[src/rtl/mul_seq_pkg.sv]
// Shared types and constants for the shift-and-add multiply sequencer.
// MUL_EARLY_EXIT_EN: when defined, the loop ends as soon as no multiplier bits remain.
package mul_seq_pkg;

  localparam int DATA_W   = 32;
  localparam int ITER_MAX = 32;
  localparam int CNT_W    = 6;

  typedef enum logic [1:0] {
    IDLE  = 2'd0,
    ADD   = 2'd1,
    SHIFT = 2'd2,
    DONE  = 2'd3
  } state_t;

  // Funct encodings of the shared combinational ALU.
  localparam logic [1:0] ALU_ADD = 2'b00;
  localparam logic [1:0] ALU_SUB = 2'b01;
  localparam logic [1:0] ALU_SLL = 2'b10;
  localparam logic [1:0] ALU_OR  = 2'b11;

  // First working state after an accepted operand pair.
  function automatic state_t first_state(input logic [DATA_W-1:0] mplier);
    state_t s;
    s = mplier[0] ? ADD : SHIFT;
`ifdef MUL_EARLY_EXIT_EN
    if (mplier == '0) s = DONE;
`endif
    return s;
  endfunction

  // True when the SHIFT just taken is the last one of the multiply.
  function automatic logic loop_finished(input logic [DATA_W-1:0] mplier_next,
                                         input logic [CNT_W-1:0]  cnt_next);
    logic fin;
    fin = (cnt_next == CNT_W'(ITER_MAX));
`ifdef MUL_EARLY_EXIT_EN
    if (mplier_next == '0) fin = 1'b1;
`else
    if (mplier_next[0] && 1'b0) fin = 1'b1;
`endif
    return fin;
  endfunction

endpackage

[src/rtl/alu_mul_sequencer.sv]
// Multi-cycle 32x32 (low word) multiplier that borrows an external shared ALU.
// MUL_EARLY_EXIT_EN (see mul_seq_pkg) shortens the loop once the multiplier is exhausted.
module alu_mul_sequencer
  import mul_seq_pkg::*;
(
  input  logic              clk,
  input  logic              rst,
  input  logic              Start_valid,
  output logic              Start_ready,
  input  logic [DATA_W-1:0] Multiplicand,
  input  logic [DATA_W-1:0] Multiplier,
  output logic              Result_valid,
  input  logic              Result_ready,
  output logic [DATA_W-1:0] Product,
  output logic              Busy,
  output logic [DATA_W-1:0] ALU_src_1,
  output logic [DATA_W-1:0] ALU_src_2,
  output logic [4:0]        ALU_shamt,
  output logic [1:0]        ALU_funct,
  input  logic [DATA_W-1:0] ALU_result,
  output state_t            state
);

  // Handshakes: a transfer happens on a rising edge where valid && ready are both
  // high. Start_ready is high only in IDLE, Result_valid only in DONE; the other
  // side's valid/ready is ignored in every other state.

  logic [DATA_W-1:0] acc;
  logic [DATA_W-1:0] mcand;
  logic [DATA_W-1:0] mplier;
  logic [CNT_W-1:0]  cnt;

  logic              start_ready_q;
  logic              busy_q;
  logic              result_valid_q;

  state_t            state_next;
  logic [DATA_W-1:0] mplier_shr;
  logic [CNT_W-1:0]  cnt_inc;

  always_comb begin
    state_next = state;
    mplier_shr = mplier >> 1;
    cnt_inc    = cnt + 1'b1;
    case (state)
      IDLE:  if (Start_valid) state_next = first_state(Multiplier);
      ADD:   state_next = SHIFT;
      SHIFT: begin
        if (loop_finished(mplier_shr, cnt_inc)) state_next = DONE;
        else                                    state_next = mplier_shr[0] ? ADD : SHIFT;
      end
      DONE:  if (Result_ready) state_next = IDLE;
      default: state_next = IDLE;
    endcase
  end

  // Status outputs are flopped from the next state so they line up with state.
  always_ff @(posedge clk) begin
    if (rst) begin
      state          <= IDLE;
      acc            <= '0;
      mcand          <= '0;
      mplier         <= '0;
      cnt            <= '0;
      start_ready_q  <= 1'b1;
      busy_q         <= 1'b0;
      result_valid_q <= 1'b0;
    end else begin
      state          <= state_next;
      start_ready_q  <= (state_next == IDLE);
      busy_q         <= (state_next == ADD) || (state_next == SHIFT);
      result_valid_q <= (state_next == DONE);
      case (state)
        IDLE: begin
          if (Start_valid) begin
            mcand  <= Multiplicand;
            mplier <= Multiplier;
            acc    <= '0;
            cnt    <= '0;
          end
        end
        ADD: acc <= ALU_result;
        SHIFT: begin
          mcand  <= ALU_result;
          mplier <= mplier_shr;
          cnt    <= cnt_inc;
        end
        default: ;
      endcase
    end
  end

  // ALU operands are decoded straight from state so the result lands this cycle.
  always_comb begin
    ALU_src_1 = '0;
    ALU_src_2 = '0;
    ALU_shamt = '0;
    ALU_funct = ALU_ADD;
    case (state)
      ADD: begin
        ALU_src_1 = acc;
        ALU_src_2 = mcand;
        ALU_shamt = 5'd0;
        ALU_funct = ALU_ADD;
      end
      SHIFT: begin
        ALU_src_1 = mcand;
        ALU_src_2 = '0;
        ALU_shamt = 5'd1;
        ALU_funct = ALU_SLL;
      end
      default: ;
    endcase
  end

  assign Start_ready  = start_ready_q;
  assign Busy         = busy_q;
  assign Result_valid = result_valid_q;
  assign Product      = acc;

endmodule

[config.mk]
export PLATFORM = ihp-sg13g2
export DESIGN_NAME = alu_mul_sequencer
export DESIGN_NICKNAME = d
export VERILOG_FILES = /design/src/rtl/mul_seq_pkg.sv /design/src/rtl/alu_mul_sequencer.sv
export SDC_FILE = /design/constraint.sdc
export NUM_CORES = 1
export LEC_CHECK = 0
export ABC_CLOCK_PERIOD_IN_PS = 2400
export BUFFER_PORTS_ARGS = -buffer_cell sg13g2_buf_2
export CAP_MARGIN = 10
export CORE_MARGIN = 17
export CORE_UTILIZATION = 58
export CTS_BUF_LIST = sg13g2_buf_8
export DETAILED_ROUTE_END_ITERATION = 7
export PLACE_DENSITY = 0.89
export SLEW_MARGIN = 0
export SYNTH_ARGS = -nofsm -noshare
export SYNTH_HDL_FRONTEND = slang
export SYNTH_SLANG_ARGS = --single-unit
[constraint.sdc]
create_clock -name clk -period 2.4 [get_ports clk]
set_clock_uncertainty 0.1 [all_clocks]
set_input_delay 0.6 -clock clk [delete_from_list [all_inputs] [get_ports clk]]
set_output_delay 0.6 -clock clk [all_outputs]
set_load 0.02 [all_outputs]
# Word level (Yosys, flattened, before mapping)
# Index checks and enable logic that the tools add are counted.
# Widths: inputs -> output; s select.
# totals
register_bits,107
in_bits,100
out_inout_bits,108
word_cells,42
# classes
add_sub_neg,1
eq_ne,8
muxes,18
n_reduce_logical,7
# op_table
op,n
$pmux 32 s2,4
$mux 32,4
$mux 2,6
$pmux 6 s2,1
$eq 2x2->1 const B,4
$pmux 2 s4,1
$add 6x1->6 const B,1
$eq 6x6->1 const B,1
$mux 6,1
$eq 2x1->1 const B,2
$logic_not 2->1,2
$reduce_and 2->1,2
$reduce_bool 2->1,2
$ne 2x2->1 const B,1
$logic_or 1x1->1,1
$mux 1,1

# Depth between registers and ports, before layout
# Gate-level depths: netlist of the first run.
# depth
depth_word,6
depth_mapped,8
mapped_depth_nobuf,5

# Least setup slack after synthesis of the first run
# Ideal clock, no wire load.
# synth_path
path_type,register to output
from,reg state[0]
to,out ALU_src_1[22]
arrival_time_ns,0.939
slack_ns,0.761
path_stages_with_launch,9
path_buffers,4
cell_sequence,dfrbpq_1 buf_16 nand2b_2 buf_8 inv_2 buf_8 buf_4 a22oi_1 inv_1
# synth_via
elab_chain_cells,2
# synth_rtl
item,line_no,rtl
"start, declared",alu_mul_sequencer.sv:21,output state_t state
"start signal, assigned",alu_mul_sequencer.sv:69,state <= state_next;
$eq 2x2->1 or $eq 2x1->1 (tied branches),alu_mul_sequencer.sv:99,case (state)
$pmux 32 s2 *,alu_mul_sequencer.sv:99,
"end, declared",alu_mul_sequencer.sv:16,"output logic [DATA_W-1:0] ALU_src_1,"
# Mark *: on every way between the ends. The rest lies on a longest branch, timed or not.

# Worst setup path after layout of the first run
# layout_path
from,reg state[0]
to,out ALU_src_1[16]
# The elaborated chain is that of the path after synthesis.

==> impl_metrics.csv, run 1 <==
group,metric,value,unit
clocking,clk_latency,0.22,ns
drt,wl_metal3,10100,um
yosys,netlist.area_leader.share,0.473,
finish,area_growth,25.2,%
finish,nFillCells,841,
critical_path,cpMostUsedCell,"buf_1",
power,power_density,326,mW/mm2
critical_path,path_buf_inv,6,
yosys,yosysTopAreaCell,"dfrbpq_1",
finish,layout_common_cells,"210 x buf_2, 136 x nor2_1, 106 x dfrbpq_1, 106 x tiehi, 74 x buf_1",
power,power.internal,3.50,mW
drt,ant_nets,0,
timing,hold_viol_final,0,
drt,drt_wl_total,23300,um
place,dp_hpwl,19100,um
critical_path,path_cells,"buf_1, nand2b_2, inv_2, buf_1, buf_1, a22oi_1, inv_1, buf_2",
critical_path,start_kind,"flop",
clocking,htree_levels,4,
power,power.share.clock,0.211,
drt,firstDrtPassIters,4,
finish,diodes,0,
timing,finalWorstSetupSlack,0.278,ns
power,leakage,358,nW
floorplanning,die-height,172,um
grt,grt_max_degree,17,
yosys,synth_area,0.0110,mm2
timing,fin_crit_sh,0.884,
drt,drcViolationCount,0,
outcome,failed_checks,"fanout limit",
clocking,post_cts.repair.setup_buffers,0,
finish,drive_above_1_share,0.284,
power,combPwrFrac,0.186,
yosys,yosys_warnings,1,
floorplanning,die_w,172,um
flow_run,drv_cap,0,
drt,wl_metal2,12900,um
yosys,syn_area_per_cell,17.1,um2
drt,routed_via_density,5.26,
yosys,syn_inst,642,
clocking,clock_path_buffers,2,
floorplanning,num_tap_cells,0,
grt,grt_pass1_wl,35300,um
drt,wl_metal4,266,um
min_path,hp-start,"mplier[31]",
power,swShare,0.218,
critical_path,arrival,1.42,ns
outcome,outcome,"finished with violations",
drt,wl_per_cell,23.4,um
floorplanning,core_area,0.0182,mm2
floorplanning,start_util,0.604,
finish,layout.cells.non_filler,995,
timing,period_minus_slack,2.12,ns
finish,seqCellArea,0.00519,mm2
finish,multiInputGateArea,0.00465,mm2
place,dp_slack,0.532,ns
critical_path,critPathSlowestCell,"buf_1",
critical_path,reg2reg_depth,8,
clocking,cts_resized,0,
finish,nets,1091,
min_path,hp-class,"reg -> reg",
power,power,4.48,mW
yosys,ys_seq_area_frac,0.473,
floorplanning,num_rows,35,
timing,final-setup-viol-count,0,
yosys,synthTopCellsByArea,"dfrbpq_1 47%, mux2_1 10%, nor2_1 9.0%, a22oi_1 6.5%, nor3_2 3.9%",
grt,grt_pass1_vias,5498,
timing,tightest_slew,0.594,ns
grt,overflow,0,
grt,grt_usage,0.103,
clocking,numCtsBuffers,17,
power,ir_worst_vdd,0.00371,V
critical_path,cp.required,1.70,ns
critical_path,critPathTopFamily,"buffers and inverters",
finish,mostFrequentLayoutCell,"buf_2",
min_path,min_delay_path_depth,2,
floorplanning,die-area,0.0294,mm2
critical_path,critPathCaptureType,"primary output",
yosys,synth.distinct_cells,31,
clocking,root_buffer,"buf_8",
critical_path,r2r_slack,0.63,ns
critical_path,slowest_delay,0.21,ns
place,routabilityCongestion,0.588,
min_path,min_to,"mplier[31]",
timing,finalSetupTns,0,ns
clocking,cts_sinks,106,
power,p_switching,0.977,mW
timing,rsz0062_at_grt,"no",
drt,vias,5236,
timing,drv_fanout,1,
grt,antenna_found_initial,0,
clocking,cts_tree,"built",
timing,slew_viol_final,0,
critical_path,crit_fanout,8,
clocking,cts.clk_slew.worst_paths,0.03,ns
critical_path,crit_type,"reg -> out",
power,p_seq_frac,0.603,
timing,slew_headroom,0.763,
drt,drtIter0Drc,244,
timing,fmax,0.471,GHz
place,numPortBuffers,202,
floorplanning,num_io_pins,208,
yosys,yosys_register_bits,106,
clocking,ctsHoldBuffers,0,
critical_path,reg2reg_to,"mcand[12]",
critical_path,r2r-start,"state[0]",
place,dp.cells,972,
==> metrics by stage <==
step	cell area, um2	hold WS (ns)	util
global route	13700	0.227	0.757
floorplan	11800	0.177	-
CTS	13700	0.209	0.757
finish	13700	0.203	0.757
detailed placement	13300	0.199	0.733
global placement	13300	0.191	0.733
==> layout make-up <==
| class | instances | area share |
|---|---|---|
| Timing Repair Buffer | 284 | 0.178 |
| Tie cell | 111 | 0.0586 |
| Sequential cell | 106 | 0.378 |
| Multi-Input combinational cell | 432 | 0.339 |
| Clock buffer | 17 | 0.0292 |
| Inverter | 39 | 0.0156 |
| Clock inverter | 6 | 0.00238 |
==> per-layer routing <==
layer / vias up / part of all wire / global-route usage
Metal1: 2831 / - / -
Metal2: 2340 / 0.55 / 0.255
Metal3: 65 / 0.44 / 0.166
Metal4: 0 / 0.011 / 0
Metal5: - / 0 / 0
==> worst max path at each step <==
| stage | from | to | slack [ns] | cells after the start |
|---|---|---|---|---|
| after floorplan | state[0] | ALU_src_1[22] | 0.76 | 8 |
| after global placement | Start_valid | mcand[27] | 0.57 | 6 |
| after detailed placement | Start_valid | Product[3] | 0.53 | 5 |
| after CTS | state[0] | ALU_src_1[16] | 0.29 | 8 |
| after global routing | state[0] | ALU_src_1[27] | 0.15 | 8 |
| final | state[0] | ALU_src_1[16] | 0.28 | 8 |
==> state kept, by name, summed over array words and instances, names as in the netlist <==
register      count
Product          32
mcand            32
mplier           31
cnt               6
state             2
Busy              1
Result_valid      1
Start_ready       1
==> power by group through the flow <==
stage / clock, mW / sequential [mW] / combinational, mW
2_1_floorplan: 0 / 2.71 / 0.646
3_3_place_gp: 0 / 2.72 / 0.809
3_5_place_dp: 0 / 2.72 / 0.826
4_1_cts: 0.963 / 2.70 / 0.832
5_1_grt: 1.02 / 2.71 / 0.914
6_report: 0.945 / 2.70 / 0.835
==> cells in the mapped netlist (all sizes together) <==
master and instances:
and4 2, inv 39, a22oi 66, tielo 1, xnor2 1, and2 35, or2 1, a21oi 12
o21ai 8, mux2 63, nor3 62, or3 1, nand3 2, buf 63, nand2 4, nand4 1
nor2 164, dfrbpq 106, nand3b 2, nand2b 2, nor2b 2, a221oi 4, tiehi 1
==> kinds of logic (layout without fill, tap and decap cells) <==
kind of cell,after synthesis,after routing,synth area share
flops,106,106,0.473
other cells,2,111,0.00132
xor+xnor,1,1,0.00132
simple gates,278,278,0.231
buf+inv,102,346,0.102
mux,63,63,0.104
compound gates,90,90,0.0871
==> worst reg2reg max path: stages (launching register included) <==
cell,delay (ns)
dfrbpq_1,0.20
buf_1,0.16
nand2b_2,0.13
buf_1,0.19
buf_1,0.29
buf_1,0.25
mux2_1,0.22
nor2_2,0.07
nor3_2,0.04
No activity file was read; power rests on OpenSTA's default activity.
==> run 2: changes to the inputs <==
--- a/config.mk
+++ b/config.mk
@@ -12,8 +12,7 @@
 export CORE_UTILIZATION = 58
 export CTS_BUF_LIST = sg13g2_buf_8
 export DETAILED_ROUTE_END_ITERATION = 7
-export PLACE_DENSITY = 0.89
-export SLEW_MARGIN = 0
+export PLACE_DENSITY = 0.93
 export SYNTH_ARGS = -nofsm -noshare
 export SYNTH_HDL_FRONTEND = slang
 export SYNTH_SLANG_ARGS = --single-unit
==> impl_metrics.csv, run 2 (same netlist as run 1, synthesis figures left out) <==
group,metric,value,unit
outcome,outcome,"finished with violations",
outcome,failed_checks,"fanout limit",
critical_path,critPathSlowestCell,"dfrbpq_1",
floorplanning,die_w,172,um
finish,nFillCells,820,
finish,diodes,0,
flow_run,drv_cap,0,
clocking,clk_latency,0.23,ns
clocking,post_cts.repair.setup_buffers,0,
critical_path,arrival,1.41,ns
critical_path,path_cells,"inv_1, nor2_1, buf_1, buf_1, buf_1, a22oi_1, inv_1, buf_2",
grt,grt_pass1_vias,5522,
clocking,htree_levels,4,
finish,multiInputGateArea,0.00465,mm2
finish,layout_common_cells,"209 x buf_2, 136 x nor2_1, 106 x dfrbpq_1, 106 x tiehi, 76 x buf_1",
timing,hold_viol_final,0,
finish,drive_above_1_share,0.283,
floorplanning,num_rows,35,
grt,grt_pass1_wl,36700,um
drt,firstDrtPassIters,4,
power,power.share.clock,0.212,
timing,slew_headroom,0.863,
grt,grt_usage,0.108,
finish,layout.cells.non_filler,996,
grt,antenna_found_initial,0,
critical_path,slowest_delay,0.21,ns
power,power.internal,3.50,mW
place,dp_hpwl,20100,um
finish,nets,1092,
place,numPortBuffers,202,
timing,slew_viol_final,0,
clocking,cts_tree,"built",
power,swShare,0.221,
min_path,hp-class,"reg -> reg",
critical_path,r2r_slack,0.68,ns
floorplanning,num_io_pins,208,
power,leakage,357,nW
finish,mostFrequentLayoutCell,"buf_2",
floorplanning,die-area,0.0294,mm2
grt,overflow,0,
drt,drt_wl_total,24200,um
timing,final-setup-viol-count,0,
critical_path,crit_fanout,8,
place,dp.cells,973,
grt,grt_max_degree,17,
drt,drtIter0Drc,303,
place,routabilityCongestion,0.580,
floorplanning,start_util,0.604,
clocking,root_buffer,"buf_8",
drt,ant_nets,0,
drt,wl_per_cell,24.3,um
timing,finalSetupTns,0,ns
power,combPwrFrac,0.187,
critical_path,crit_type,"reg -> out",
drt,vias,5328,
timing,holdWs,0.214,ns
floorplanning,die-height,172,um
finish,area_growth,25.2,%
critical_path,start_kind,"flop",
timing,fin_crit_sh,0.880,
timing,drv_fanout,1,
timing,period_minus_slack,2.11,ns
clocking,cts_sinks,106,
power,ir_worst_vdd,0.00503,V
drt,routed_via_density,5.35,
critical_path,cp.required,1.70,ns
timing,finalWorstSetupSlack,0.288,ns
timing,rsz0062_at_grt,"no",
clocking,cts.clk_slew.worst_paths,0.03,ns
finish,seqCellArea,0.00519,mm2
power,power_density,327,mW/mm2
clocking,numCtsBuffers,17,
clocking,cts_resized,0,
place,dp_slack,0.521,ns
floorplanning,core_area,0.0182,mm2
clocking,ctsHoldBuffers,0,
critical_path,critPathCaptureType,"primary output",
drt,drcViolationCount,0,
critical_path,cpMostUsedCell,"buf_1",
timing,fmax,0.474,GHz
clocking,clock_path_buffers,2,
timing,tightest_slew,0.344,ns
floorplanning,num_tap_cells,0,
power,p_seq_frac,0.601,
power,p_switching,0.996,mW
run 2: changes by cell type in the layout (fill, tap and decap cells not counted):
cell	previous run	this run
buf_1	74	76
buf_2	210	209
run 2: final timing paths:
check / startpoint / endpoint / cells after the start
hold / removal: mplier[4] / mplier[4] / 2
hold reg to reg: mplier[4] / mplier[4] / 2
setup reg to reg: state[0] / mcand[14] / 8
setup / recovery: state[0] / ALU_src_1[0] / 8
run 2: routing by layer:
layer | GRT usage | wire length, um | vias to the layer above
Metal4 | 0.00154 | 538 | 0
Metal1 | - | - | 2839
Metal3 | 0.164 | 10100 | 106
Metal5 | 0 | 0 | -
Metal2 | 0.280 | 13600 | 2383
run 2: per-stage QoR:
step | utilization | instance area (um2) | total power [mW]
floorplan | - | 11800 | 3.35
global placement | 0.733 | 13300 | 3.52
detailed placement | 0.733 | 13300 | 3.56
CTS | 0.757 | 13700 | 4.50
global route | 0.757 | 13700 | 4.67
finish | 0.757 | 13700 | 4.50
run 2: final cells by class:
type                            instances  area share
Sequential cell                       106       0.378
Multi-Input combinational cell        432       0.338
Timing Repair Buffer                  285       0.178
Tie cell                              111      0.0586
Clock buffer                           17      0.0292
Inverter                               39      0.0156
Clock inverter                          6     0.00238
run 2: power by group through the flow:
stage	clock network [mW]	logic, mW	registers, mW
finish	0.954	0.841	2.70
global route	1.03	0.922	2.71
CTS	0.967	0.836	2.70
detailed placement	0	0.832	2.72
global placement	0	0.801	2.72
floorplan	0	0.646	2.71
run 2: worst max-delay path: cells and delay by family, from the launching register on:
kind                   cells  cell delay, ns
flip-flops                 1            0.21
AO/OA/AOI/OAI              1            0.09
AND/OR/NAND/NOR            1            0.09
buffers and inverters      6            0.79
==> run 3: changes to the inputs <==
--- a/config.mk
+++ b/config.mk
@@ -6,13 +6,13 @@
 export NUM_CORES = 1
 export LEC_CHECK = 0
 export ABC_CLOCK_PERIOD_IN_PS = 2400
-export BUFFER_PORTS_ARGS = -buffer_cell sg13g2_buf_2
 export CAP_MARGIN = 10
 export CORE_MARGIN = 17
-export CORE_UTILIZATION = 58
+export CORE_UTILIZATION = 60
 export CTS_BUF_LIST = sg13g2_buf_8
 export DETAILED_ROUTE_END_ITERATION = 7
-export PLACE_DENSITY = 0.93
+export DONT_BUFFER_PORTS = 1
+export PLACE_DENSITY = 0.83
 export SYNTH_ARGS = -nofsm -noshare
 export SYNTH_HDL_FRONTEND = slang
 export SYNTH_SLANG_ARGS = --single-unit
==> impl_metrics.csv, run 3 (same netlist as run 1, synthesis figures left out) <==
group,metric,value,unit
grt,grt_pass1_wl,33300,um
critical_path,critPathCaptureType,"primary output",
drt,drcViolationCount,0,
clocking,cts_tree,"built",
clocking,root_buffer,"buf_8",
timing,hold_viol_final,0,
timing,fin_crit_sh,0.939,
clocking,ctsHoldBuffers,0,
finish,mostFrequentLayoutCell,"nor2_1",
timing,slew_headroom,0.811,
place,dp_hpwl,17200,um
drt,drt_wl_total,21800,um
finish,area_growth,7.88,%
finish,layout.cells.non_filler,777,
finish,diodes,0,
drt,vias,4660,
timing,drv_fanout,1,
floorplanning,start_util,0.615,
timing,final-setup-viol-count,0,
clocking,post_cts.repair.setup_buffers,0,
critical_path,crit_fanout,8,
outcome,outcome,"finished with violations",
place,place_area,0.0114,mm2
floorplanning,num_io_pins,208,
timing,rsz0062_at_grt,"no",
clocking,numCtsBuffers,17,
critical_path,crit_type,"reg -> out",
critical_path,start_kind,"flop",
critical_path,r2r_slack,0.75,ns
timing,period_minus_slack,2.25,ns
clocking,clock_path_buffers,2,
drt,drtIter0Drc,258,
clocking,cts_sinks,106,
clocking,cts_resized,0,
clocking,cts.clk_slew.worst_paths,0.03,ns
power,leakage,436,nW
floorplanning,num_rows,35,
finish,design_area,0.0118,mm2
finish,layout_common_cells,"136 x nor2_1, 106 x dfrbpq_1, 106 x tiehi",
timing,slew_viol_final,0,
power,ir_worst_vdd,0.00495,V
grt,grt_max_degree,104,
floorplanning,num_tap_cells,0,
floorplanning,die-height,169,um
place,routabilityCongestion,0.613,
timing,fmax,0.444,GHz
flow_run,drv_cap,0,
finish,fin_util,0.664,
finish,nets,873,
min_path,hp-class,"reg -> reg",
power,power_density,368,mW/mm2
drt,routed_via_density,6.00,
grt,antenna_found_initial,0,
floorplanning,die-area,0.0286,mm2
drt,firstDrtPassIters,4,
outcome,failed_checks,"fanout limit",
timing,tightest_slew,0.475,ns
floorplanning,die_w,169,um
floorplanning,core_area,0.0178,mm2
place,numPortBuffers,0,
clocking,htree_levels,4,
place,dp.cells,754,
grt,overflow,0,
clocking,clk_latency,0.23,ns
timing,finalSetupTns,0,ns
drt,wl_per_cell,28.0,um
drt,ant_nets,0,
grt,grt_usage,0.101,
critical_path,cp.required,1.70,ns
grt,grt_pass1_vias,4726,
critical_path,arrival,1.55,ns
finish,drive_above_1_share,0.109,
[run 3: cell types whose count changed in the layout (fill, tap and decap cells not counted), sizes merged]
cell / change
buf: -219
[run 3: final timing paths]
kind             from             to  depth (start not counted)
max reg2reg  state[0]      mcand[31]                          7
min            cnt[5]         cnt[5]                          2
max          state[0]  ALU_src_1[14]                          8
min reg2reg    cnt[5]         cnt[5]                          2
[run 3: critical path, cell delays in order, from the launching register on]
cell and delay (ns):
dfrbpq_1 0.20, inv_1 0.06, nor2_1 0.28, buf_8 0.18, buf_2 0.08, buf_1 0.14, buf_1 0.18, a22oi_1 0.09
inv_1 0.12
[run 3: layout make-up]
class	count	area (um2)
clock buffers	17	401
clock inverters	6	32.7
fillers	876	6000
inverters	39	214
multi-input cells	432	4650
flip-flops and latches	106	5190
tie cells	111	806
repair buffers	66	544
[run 3: stage by stage]
step | hold WS, ns | setup WS, ns | power, mW
3_3_place_gp | 0.200 | 0.636 | 3.39
5_1_grt | 0.226 | 0.0168 | 4.52
6_report | 0.211 | 0.146 | 4.36
2_1_floorplan | 0.177 | 0.761 | 3.35
4_1_cts | 0.215 | 0.144 | 4.37
3_5_place_dp | 0.205 | 0.404 | 3.42
[run 3: per-layer routing]
metal	vias to the layer above	global-route usage	wire [um]
Metal5	-	0	2
Metal3	121	0.152	9070
Metal1	2396	-	-
Metal2	2141	0.265	12100
Metal4	2	0.000159	601
[run 3: power by group]
group	switching, mW	internal (mW)
registers	0.104	2.62
logic	0.404	0.281
clock network	0.429	0.524
total	0.937	3.42
